### src/rtl/byte_load_unit.sv
// byte_load_unit: memory-read side of the byte datapath.
// Fetches a 16-bit word over a req/ack handshake and returns either the whole
// word or one little-endian byte lane, zero- or sign-extended to 16 bits.
//
// Ports:
//   clk, rst_n   clock (rising edge), asynchronous active-low reset
//   start        one-cycle load request, sampled only when idle
//   addr         byte address of the load
//   wb           0 = word access, 1 = byte access
//   sx           byte access: 0 = zero-extend, 1 = sign-extend
//   mem_rdata    word read data, valid with mem_ack
//   mem_ack      memory read complete
//   mem_rd       memory read request
//   mem_addr     word-aligned memory address
//   result       load result, held until the next accepted start
//   done         one-cycle completion pulse
//   err          error flag (misaligned word or timeout), valid with done
//   busy         high whenever a load is in progress
module byte_load_unit #(
  parameter int unsigned TIMEOUT = 15
) (
  input  logic        clk,
  input  logic        rst_n,
  input  logic        start,
  input  logic [15:0] addr,
  input  logic        wb,
  input  logic        sx,
  input  logic [15:0] mem_rdata,
  input  logic        mem_ack,
  output logic        mem_rd,
  output logic [15:0] mem_addr,
  output logic [15:0] result,
  output logic        done,
  output logic        err,
  output logic        busy
);

  localparam int unsigned AW = 16;
  localparam int unsigned DW = 16;
  localparam int unsigned BW = 8;
  localparam int unsigned CW = 8;

  typedef enum logic [1:0] {
    S_IDLE = 2'd0,
    S_REQ  = 2'd1,
    S_DONE = 2'd2
  } state_t;

  state_t          state_q, state_d;
  logic [CW-1:0]   cnt_q, cnt_d;
  logic            wb_q, wb_d;
  logic            sx_q, sx_d;
  logic            lane_q, lane_d;
  logic            mem_rd_q, mem_rd_d;
  logic [AW-1:0]   mem_addr_q, mem_addr_d;
  logic [DW-1:0]   result_q, result_d;
  logic            done_q, done_d;
  logic            err_q, err_d;
  logic            busy_q, busy_d;

  logic [BW-1:0]   byte_lane;
  logic [DW-1:0]   load_data;

  // Shape the returned word into the final load result.
  always_comb begin
    byte_lane = lane_q ? mem_rdata[15:8] : mem_rdata[7:0];
    if (!wb_q) begin
      load_data = mem_rdata;
    end else if (sx_q) begin
      load_data = {{BW{byte_lane[BW-1]}}, byte_lane};
    end else begin
      load_data = {BW'(0), byte_lane};
    end
  end

  // Next-state and next-output logic; outputs follow the next state so they
  // come straight from flops.
  always_comb begin
    state_d    = state_q;
    cnt_d      = cnt_q;
    wb_d       = wb_q;
    sx_d       = sx_q;
    lane_d     = lane_q;
    mem_addr_d = mem_addr_q;
    result_d   = result_q;
    err_d      = err_q;

    case (state_q)
      S_IDLE: begin
        if (start) begin
          wb_d       = wb;
          sx_d       = sx;
          lane_d     = addr[0];
          cnt_d      = CW'(0);
          result_d   = DW'(0);
          err_d      = 1'b0;
          mem_addr_d = {addr[AW-1:1], 1'b0};
          // Misaligned word: fail without touching memory.
          if (!wb && addr[0]) begin
            err_d   = 1'b1;
            state_d = S_DONE;
          end else begin
            state_d = S_REQ;
          end
        end
      end
      S_REQ: begin
        // Ack has priority over a timeout in the same cycle.
        if (mem_ack) begin
          result_d = load_data;
          err_d    = 1'b0;
          state_d  = S_DONE;
        end else if (cnt_q == CW'(TIMEOUT)) begin
          result_d = DW'(0);
          err_d    = 1'b1;
          state_d  = S_DONE;
        end else begin
          cnt_d = cnt_q + CW'(1);
        end
      end
      S_DONE: begin
        state_d = S_IDLE;
      end
      default: begin
        state_d = S_IDLE;
      end
    endcase

    mem_rd_d = (state_d == S_REQ);
    done_d   = (state_d == S_DONE);
    busy_d   = (state_d != S_IDLE);
  end

  // State and output registers.
  always_ff @(posedge clk or negedge rst_n) begin
    if (!rst_n) begin
      state_q    <= S_IDLE;
      cnt_q      <= CW'(0);
      wb_q       <= 1'b0;
      sx_q       <= 1'b0;
      lane_q     <= 1'b0;
      mem_rd_q   <= 1'b0;
      mem_addr_q <= AW'(0);
      result_q   <= DW'(0);
      done_q     <= 1'b0;
      err_q      <= 1'b0;
      busy_q     <= 1'b0;
    end else begin
      state_q    <= state_d;
      cnt_q      <= cnt_d;
      wb_q       <= wb_d;
      sx_q       <= sx_d;
      lane_q     <= lane_d;
      mem_rd_q   <= mem_rd_d;
      mem_addr_q <= mem_addr_d;
      result_q   <= result_d;
      done_q     <= done_d;
      err_q      <= err_d;
      busy_q     <= busy_d;
    end
  end

  assign mem_rd   = mem_rd_q;
  assign mem_addr = mem_addr_q;
  assign result   = result_q;
  assign done     = done_q;
  assign err      = err_q;
  assign busy     = busy_q;

endmodule

### config.mk
export PLATFORM = ihp-sg13g2
export DESIGN_NAME = byte_load_unit
export DESIGN_NICKNAME = d
export VERILOG_FILES = /design/src/rtl/byte_load_unit.sv
export SDC_FILE = /design/constraint.sdc
export NUM_CORES = 1
export LEC_CHECK = 0
export ABC_CLOCK_PERIOD_IN_PS = 1900
export BUFFER_PORTS_ARGS = -buffer_cell sg13g2_buf_2
export CAP_MARGIN = 40
export CORE_MARGIN = 20
export CORE_UTILIZATION = 55
export CTS_CLUSTER_DIAMETER = 50
export DETAILED_ROUTE_END_ITERATION = 16
export MAX_ROUTING_LAYER = Metal4
export PLACE_DENSITY = 0.95
export SLEW_MARGIN = 30
export SYNTH_ARGS = -nofsm -noshare
export SYNTH_HDL_FRONTEND = slang
export SYNTH_SLANG_ARGS = --single-unit
export TNS_END_PERCENT = 30
### constraint.sdc
create_clock -name clk -period 1.9 [get_ports clk]
set_clock_uncertainty 0.2 [all_clocks]
set_input_delay 0 -clock clk [delete_from_list [all_inputs] [get_ports clk]]
set_output_delay 0 -clock clk [all_outputs]
set_load 0.01 [all_outputs]
==> metrics, run 1 <==
share of cells above drive strength 1 26.8%; post-cts sizing count 0; Rel. slew slack 86.2%; Metal2 wire length 5150 um; core area 6550 sq um; Finish-stage setup viols 0; nets 359; max-fanout violation count 0; first-pass GRT wire length 13800 um; Largest delay share family, worst path buffers and inverters; FF-to-FF End result[3]; Reg area 2250 sq um; filler instances 227; yosys warns 1; Die Ht 123 um; most frequent cells in the layout buf_2 (73), dfrbpq_1 (46), dlygate4sd3_1 (45); gp weighted congestion 0.698; Clock Latency Late Sink 0.22 ns; final worst slack 0.333 ns; routed len/inst 27.7 um; Starting Density 58.0%; r2r worst-path depth 6; sequence of cells on the critical path buf_1 -> nand2_1 -> nand2_1 -> a21oi_1 -> dlygate4sd3_1 -> a21o_1; register bit count reported by yosys 46; Crit. End Element register; die footprint 15200 sq um; clock root buffer buf_4; vias per inst 5.77; Vias 1851; postcts setup bufs 0; 1st-iter DRT viols 135; number of max-cap violations 0; reg2reg start wb_q; WL Metal3 3510 um; GR Overflow Total 0; crit path kind register to register; Worst Path Arrival 1.48 ns; worst hold slack 0.111 ns; clock buffer depth 2; Detail Route Antenna Nets 0; register area share after synthesis 59.3%; area occupied by multi-input gates 1400 sq um; Buf/Inv on CP 2; area grow syn2layout 40.9%; htree depth 3; Critical path origin wb_q; Ports 74; Final Hold Fails 0; most used cell, CP nand2_1; Setup TNS 0 ns; post-DP HPWL 6010 um; DR WL Metal4 220 um; Critical Path RT 1.81 ns; cell count along the critical path 6; CTS tree done; Setup crit end result[3]; Max Clk Rate 638 MHz; Avg Inst Size Synth 20.4 sq um; Net Count, Synth 224; Total Wirelength 8890 um; Worst-path clk slew 0.04 ns; Tmin final 1.57 ns; n_taps 0; DP Worst Slack 0.613 ns; Cells after Synth 186; Max VDD drop 0.0114 V; vias in the first global route 1975; CP max stage cell dlygate4sd3_1; initial antenna violation count 0; pin count of the biggest net entering global routing 9; Slew @ Worst Pin 0.346 ns; hold crit path type register to register; flop2flop setup slack 0.33 ns; status completed; clk sink count 46; Num CTS Buffers 9; Final period util 82.5%; Tot GR Track Use 11.4%; Pwr Density 550 nW/um^2; Worst path max stage delay 0.39 ns; CP Launch Type register; # diodes 0; Core Rows 21; cell taking the most area after synthesis dfrbpq_1; max-slew violations 0; RSZ-0062 raised after global routing no; Initial DRT Pass Iterations 4; Synth area leaders dfrbpq_1 (59%), mux2_1 (9.6%), a21o_1 (6.0%); Leak Pwr 126 nW; number of port buffers 72; leading cell type in the layout, fill and taps excluded buf_2; Hold Buf Count CTS 45; Netlist cell types 28; DRC 0; CP Max Fanout 8; Die W 123 um; Post-Synthesis Cell Area 3800 sq um; Synth top area share 59.3%
[synth_stat cells (all sizes together)]
master	number
and2	1
nand4	2
nor2b	2
and4	3
nor3	4
a21oi	21
xnor2	2
a221oi	2
a21o	18
o21ai	7
dfrbpq	46
buf	12
nand3	9
nand3b	1
tielo	1
nor2	5
nand2	12
nand2b	10
or3	1
inv	5
nor4	2
mux2	20
[worst register-to-register path: cells and delay by family, from the launching register on]
kind,cells,stage delay (ns)
and+or+nand+nor,2,0.30
DFF,1,0.23
buffers and inverters,2,0.54
AOI/OAI and AO/OA,2,0.18
[how the worst min path moves through the flow]
stage,slack [ns],cells after the start,start,to
detailed placement,-0.01,1,rst_n,mem_addr[2]
global placement,-0.01,1,rst_n,mem_addr[2]
finish,0.11,1,result[12],result[12]
global route,0.10,3,addr[11],mem_addr[11]
CTS,0.11,2,cnt_q[3],cnt_q[3]
floorplan,-0.10,0,rst_n,busy
[state kept, by name, indices dropped and copies added, names as in the netlist]
| name | count |
|---|---|
| mem_rd | 1 |
| sx_q | 1 |
| mem_addr | 15 |
| wb_q | 1 |
| lane_q | 1 |
| err | 1 |
| done | 1 |
| result | 16 |
| cnt_q | 8 |
| busy | 1 |
[routing by layer]
metal   vias up  part of all wire (%)  global-route usage (%)
Metal2      850                    58                    22.8
Metal5        -                     0                       -
Metal3       40                    40                    11.4
Metal1      961                     -                       -
Metal4        0                   2.5                   0.123
[kinds of logic after synthesis]
kind of cell | share of synthesized area (%)
AO/OA/AOI/OAI | 13.5
other | 0.191
buffers and inverters | 3.77
AND/OR/NAND/NOR | 12.9
multiplexers | 9.55
flip-flops | 59.3
XOR/XNOR | 0.764
[power breakdown]
group          internal (mW)  total, mW  switching (mW)
sequential              1.70       1.82           0.117
clock                  0.177      0.372           0.195
combinational          0.415      0.757           0.342
[cell type report]
type,instances,share of cell area [%]
clock inverter,2,0.203
timing repair buffer,136,28.5
multi-input combinational,122,26.1
sequential,46,42.1
clock buffer,9,2.44
tie,1,0.136
inverter,5,0.508
[stage by stage]
| step | instances | total power, mW | utilization, % | instance area (sq um) |
|---|---|---|---|---|
| after floorplan | 186 | 2.19 | - | 3800 |
| after detailed placement | 265 | 2.50 | 68.3 | 4480 |
| final | 321 | 2.95 | 81.7 | 5350 |
| after global placement | 265 | 2.48 | 68.3 | 4480 |
| after global routing | 321 | 3.07 | 81.7 | 5350 |
| after CTS | 321 | 2.94 | 81.7 | 5350 |
Power figures use the tool's default switching activity.
==> inputs of run 2 (changes only) <==
Settings changed: ABC_CLOCK_PERIOD_IN_PS 1900 to 1400, CORE_UTILIZATION 55 to 46, PLACE_DENSITY 0.95 to 0.87.
Clock period 1.9 ns to 1.4 ns, I/O delays scaled along.
==> run 2 against run 1 <==
Compared with the run above: non-clock buffer count decreased by 6; clock power increased by 37%; design area decreased by 2.1%; total power increased by 35%; global-route usage decreased by 1.8 points; highest routed layer unchanged; sequential share of layout area increased by 0.89 points; cell count decreased by 1.9%; via count decreased by 1.2%; core utilization decreased by 15 points; count of clock-buffer cells in the layout unchanged; largest power group unchanged; register-to-register slack got worse by 0.22 ns; die area increased by 13%.
==> metrics, run 2 (synthesis gave the netlist of run 1 again) <==
status completed; Clk pwr share 12.9% (+0.3 points); gp weighted congestion 0.668 (-4.3%); Initial DRT Pass Iterations 4 (unchanged); Finish-stage setup viols 0 (unchanged); clock root buffer buf_4; n_taps 0 (unchanged); Buf/Inv on CP 0 (-2); Tmin final 1.29 ns (-0.278 ns); register share of total power 62.0% (+0.3 points); share of cells above drive strength 1 28.3% (+1.5 points); postcts setup bufs 0 (unchanged); Starting Density 48.2% (-9.8 points); Num CTS Buffers 9 (unchanged); final worst slack 0.111 ns (-0.222 ns); CP max stage cell dfrbpq_1; die footprint 17100 sq um (+13%); RSZ-0062 raised after global routing no; Core Rows 23 (+9.5%); Total Wirelength 8580 um (-3.5%); Crit. End Element register; Leak Pwr 211 nW (+67%); overall power 3.97 mW (+35%); vias per inst 5.81 (+0.69%); routed len/inst 27.2 um (-1.6%); pin count of the biggest net entering global routing 9 (unchanged); Die Ht 131 um (+6.3%); final non-filler cell total 315 (-1.9%); Setup TNS 0 ns (unchanged); max-fanout violation count 0 (unchanged); initial antenna violation count 0 (unchanged); Critical Path RT 1.30 ns (-0.51 ns); vias in the first global route 1941 (-1.7%); GR Overflow Total 0 (unchanged); max-slew violations 0 (unchanged); Final Util 66.5% (-15 points); Rel. slew slack 87.5% (+1.3 points); number of port buffers 72 (unchanged); Max VDD drop 0.00716 V (-37%); Comb power frac 25.1% (-0.6 points); Cells after DPL 267 (+0.75%); Hold Buf Count CTS 37 (-18%); hold crit path type register to register; core area 7890 sq um (+20%); Worst path max stage delay 0.24 ns (-0.15 ns); Ports 74 (unchanged); area post-placement 4500 sq um (+0.45%); Clock Latency Late Sink 0.23 ns (about the same); leading cell type in the layout, fill and taps excluded buf_2; Detail Route Antenna Nets 0 (unchanged); Pwr Density 757 nW/um^2 (+38%); area grow syn2layout 38.0%; Slew @ Worst Pin 0.313 ns (-0.0326 ns); internal power 3.09 mW (+35%); Die W 131 um (+6.3%); Worst Path Arrival 1.19 ns (-0.29 ns); CTS tree done; Largest delay share family, worst path simple AND/OR/NAND/NOR gates; first-pass GRT wire length 13100 um (-4.9%); # diodes 0 (unchanged); 1st-iter DRT viols 104 (-23%); finished layout cell area 5240 sq um (-2.1%); htree depth 3 (unchanged); nets 353 (-1.7%); crit path kind register to register; DP Worst Slack 0.129 ns (-0.484 ns); Worst-path clk slew 0.04 ns (about the same); Final Hold Fails 0 (unchanged); Sw Pwr 0.883 mW (+35%); clock buffer depth 2 (unchanged); DR WL Metal4 252 um (+15%); post-cts sizing count 0 (unchanged); CP Max Fanout 7 (-1); Vias 1829 (-1.2%); CP Launch Type register; Tot GR Track Use 9.64% (-1.8 points); clk sink count 46 (unchanged); WL Metal3 3600 um (+2.4%); number of max-cap violations 0 (unchanged); worst hold slack 0.104 ns (-0.00713 ns); filler instances 355 (+56%); sequence of cells on the critical path nor2b_2 -> nand4_1 -> or3_1 -> a21oi_1; Max Clk Rate 776 MHz (+22%); Sw Ratio 22.2% (+0.047 points); most frequent cells in the layout buf_2 (76), dfrbpq_1 (46), dlygate4sd3_1 (37); post-DP HPWL 6210 um (+3.4%); DRC 0 (unchanged); Largest register FFs 16 (unchanged); Final period util 92.1% (+9.6 points); Metal2 wire length 4730 um (-8.3%)
==> run 2: cell types whose count changed in the layout (fill, tap and decap cells not counted), sizes merged <==
cell / before / now
buf: 100 / 102
dlygate4sd3: 45 / 37
==> run 2: layout make-up <==
cell class                      count  area (sq um)  share of cell area [%]
Sequential cell                    46          2250                    43.0
Timing Repair Buffer              130          1420                    27.0
Inverter                            5          27.2                   0.519
Clock inverter                      2          10.9                   0.208
Multi-Input combinational cell    122          1400                    26.6
Tie cell                            1          7.26                   0.138
Clock buffer                        9           131                    2.49
==> run 2: worst paths after layout <==
kind	end	start	slack (ns)	cells past startpoint
max	cnt_q[7]	mem_rd	0.11	4
min reg2reg	cnt_q[3]	cnt_q[3]	0.10	2
min in group asynchronous	mem_addr[15]	rst_n	0.13	2
min	cnt_q[3]	cnt_q[3]	0.10	2
max in group asynchronous	err	rst_n	0.45	4
max reg2reg	cnt_q[7]	mem_rd	0.11	4
==> run 2: power by group through the flow <==
stage	sequential (mW)	combinational, mW	clock [mW]
after floorplan	2.51	0.466	0
after global placement	2.47	0.898	0
after detailed placement	2.48	0.928	0
after CTS	2.46	0.993	0.525
after global routing	2.49	1.08	0.572
final	2.46	0.996	0.511
==> run 2: routing by layer <==
layer | up-vias | part of all wire, % | track usage [%]
Metal2 | 829 | 55 | 18.1
Metal3 | 53 | 42 | 10.5
Metal4 | 0 | 2.9 | 0.136
Metal5 | - | 0 | -
Metal1 | 947 | - | -
==> run 2: worst register-to-register path, stage delays in order, from the launching register on <==
cell,delay (ns)
dfrbpq_1,0.24
nor2b_2,0.21
nand4_1,0.24
or3_1,0.19
a21oi_1,0.09
==> inputs of run 3 (changes only) <==
Settings changed: ABC_CLOCK_PERIOD_IN_PS 1400 to 1200, BUFFER_PORTS_ARGS -buffer_cell sg13g2_buf_2 to not set, CORE_UTILIZATION 46 to 60, DONT_BUFFER_PORTS set to 1, PLACE_DENSITY 0.87 to 0.9.
Clock period 1.4 ns to 1.2 ns, I/O delays scaled along.
==> run 3 against run 2 <==
Compared with the run above: sequential share of layout area increased by 3.6 points; first-iteration DRC count is 14% higher; the flow now finishes with violations (max-fanout violations, negative setup slack); hold slack got worse by 0.086 ns; non-clock buffer count shrank 58; clock power is 22% higher; flip-flop and latch count did not move; sequential power rose by 22%; via count down 3.8%; register-to-register slack worse by 0.20 ns.
==> metrics, run 3 (synthesis gave the netlist of run 1 again) <==
Metal2 wire length 4610 um (-2.5%); Worst-path clk slew 0.05 ns (about the same); Detail Route Antenna Nets 0 (unchanged); Total Wirelength 8730 um (+1.8%); CP Launch Type register; WL Metal3 3640 um (+1.1%); Core Rows 20 (-13%); Pwr Density 927 nW/um^2 (+22%); Cells after DPL 201 (-25%); htree depth 3 (unchanged); failing checks max-fanout violations, negative setup slack; Die Ht 120 um (-8.6%); final worst slack -0.0924 ns (-0.204 ns); post-DP HPWL 6010 um (-3.3%); 1st-iter DRT viols 119 (+14%); first-pass GRT wire length 12900 um (-1.8%); GR Overflow Total 0 (unchanged); pin count of the biggest net entering global routing 47 (+38); Tmin final 1.29 ns (+0.00371 ns); Comb power frac 19.3% (-5.8 points); CP Max Fanout 3 (-4); Critical Path RT 1.10 ns (-0.20 ns); CTS tree done; Final Hold Fails 0 (unchanged); Sw Ratio 23.0% (+0.76 points); gp weighted congestion 0.756 (+13%); Finish-stage setup viols 19 (+19); Ports 74 (unchanged); nets 295 (-16%); clk sink count 46 (unchanged); n_taps 0 (unchanged); Slew @ Worst Pin 0.346 ns (+0.0326 ns); Num CTS Buffers 9 (unchanged); max-fanout violation count 1 (+1); Die W 120 um (-8.6%); core area 5990 sq um (-24%); die footprint 14300 sq um (-17%); number of port buffers 0 (-100%); vias in the first global route 1730 (-11%); area grow syn2layout 27.7%; Worst Path Arrival 1.19 ns (about the same); internal power 3.46 mW (+12%); status finished with violations; clock buffer depth 2 (unchanged); number of max-cap violations 0 (unchanged); Final period util 108% (+16 points); register share of total power 66.9% (+4.9 points); Largest register FFs 16 (unchanged); clock root buffer buf_4; share of cells above drive strength 1 13.2% (-15 points); initial antenna violation count 0 (unchanged); Rel. slew slack 86.2% (-1.3 points); finished layout cell area 4850 sq um (-7.4%); Clk pwr share 13.8% (+0.9 points); Starting Density 63.5% (+15 points); highest routed layer Metal4; Max VDD drop 0.00735 V (+2.7%); crit path kind register to register; Setup TNS -0.838 ns (-0.838 ns); final non-filler cell total 257 (-18%); DR WL Metal4 484 um (+92%); routed len/inst 34.0 um (+25%); Vias 1759 (-3.8%); Tot GR Track Use 11.6% (+2.0 points); Crit. End Element register; # diodes 0 (unchanged); hold crit path type input pin to register; Initial DRT Pass Iterations 4 (unchanged); RSZ-0062 raised after global routing yes; max-slew violations 0 (unchanged); vias per inst 6.84 (+18%); most frequent cells in the layout dfrbpq_1 (41), dlygate4sd3_1 (37), buf_1 (22); Sw Pwr 1.04 mW (+17%); DRC 0 (unchanged); leading cell type in the layout, fill and taps excluded dfrbpq_1; Clock Latency Late Sink 0.23 ns (about the same); Leak Pwr 120 nW (-43%); area post-placement 3930 sq um (-13%); Max Clk Rate 774 MHz (-0.29%)
## run 3: cell count changes in the layout (fill, tap and decap cells not counted), sizes merged
cell and change:
buf -58
## run 3: metrics by stage
step                      hold WS [ns]  util (%)  total power [mW]  setup slack [ns]
after floorplan                 -0.103         -              3.47            0.0388
after global placement          -0.109      65.6              3.67            0.0268
after detailed placement        -0.103      65.6              3.74           -0.0417
after CTS                       -0.321      78.5              4.44         -0.000749
after global routing            0.0146      81.1              4.68            -0.146
final                           0.0182      81.1              4.50           -0.0924
## run 3: metal layers
metal   GRT usage [%]  vias to the layer above
Metal1              -                      832
Metal2           22.6                      837
Metal3           11.9                       90
Metal4          0.203                        0
Metal5              -                        -
## run 3: area by class of cell
| class | count | area [sq um] |
|---|---|---|
| Sequential cell | 46 | 2260 |
| Multi-Input combinational cell | 122 | 1420 |
| Fill cell | 184 | 1130 |
| Timing Repair Buffer | 72 | 998 |
| Clock buffer | 9 | 131 |
| Inverter | 5 | 27.2 |
| Clock inverter | 2 | 10.9 |
| Tie cell | 1 | 7.26 |
## run 3: final timing paths
kind                       cells past startpoint  slack (ns)     startpoint          to
min in group asynchronous                      2        0.23          rst_n      lane_q
hold reg to reg                                1        0.13           sx_q        sx_q
max in group asynchronous                      2        0.53          rst_n   result[5]
hold / removal                                 4        0.02  mem_rdata[15]  result[14]
setup / recovery                               6       -0.09       cnt_q[1]    cnt_q[7]
setup reg to reg                               6       -0.09       cnt_q[1]    cnt_q[7]
## run 3: power by group through the flow
stage          Sequential (mW)  Combinational, mW  Clock (mW)
2_1_floorplan             2.93              0.543           0
3_3_place_gp              3.02              0.650           0
3_5_place_dp              3.04              0.704           0
4_1_cts                   3.02              0.798       0.621
5_1_grt                   3.06              0.938       0.680
6_report                  3.01              0.869       0.621
## run 3: worst max-delay path, stage by stage, from the launching register on
cell and delay [ns]:
dfrbpq_2 0.20, and4_1 0.18, buf_2 0.09, nand4_1 0.10
buf_2 0.12, or3_1 0.16, a21oi_1 0.11
## run 3: timing repair
action,in CTS,in global routing
hold buffers,36,2
hold endpoints to repair,92,46
setup buffers,3,5
resized for setup,2,14
endpoints found under the setup margin,22,42
pin swaps,4,8
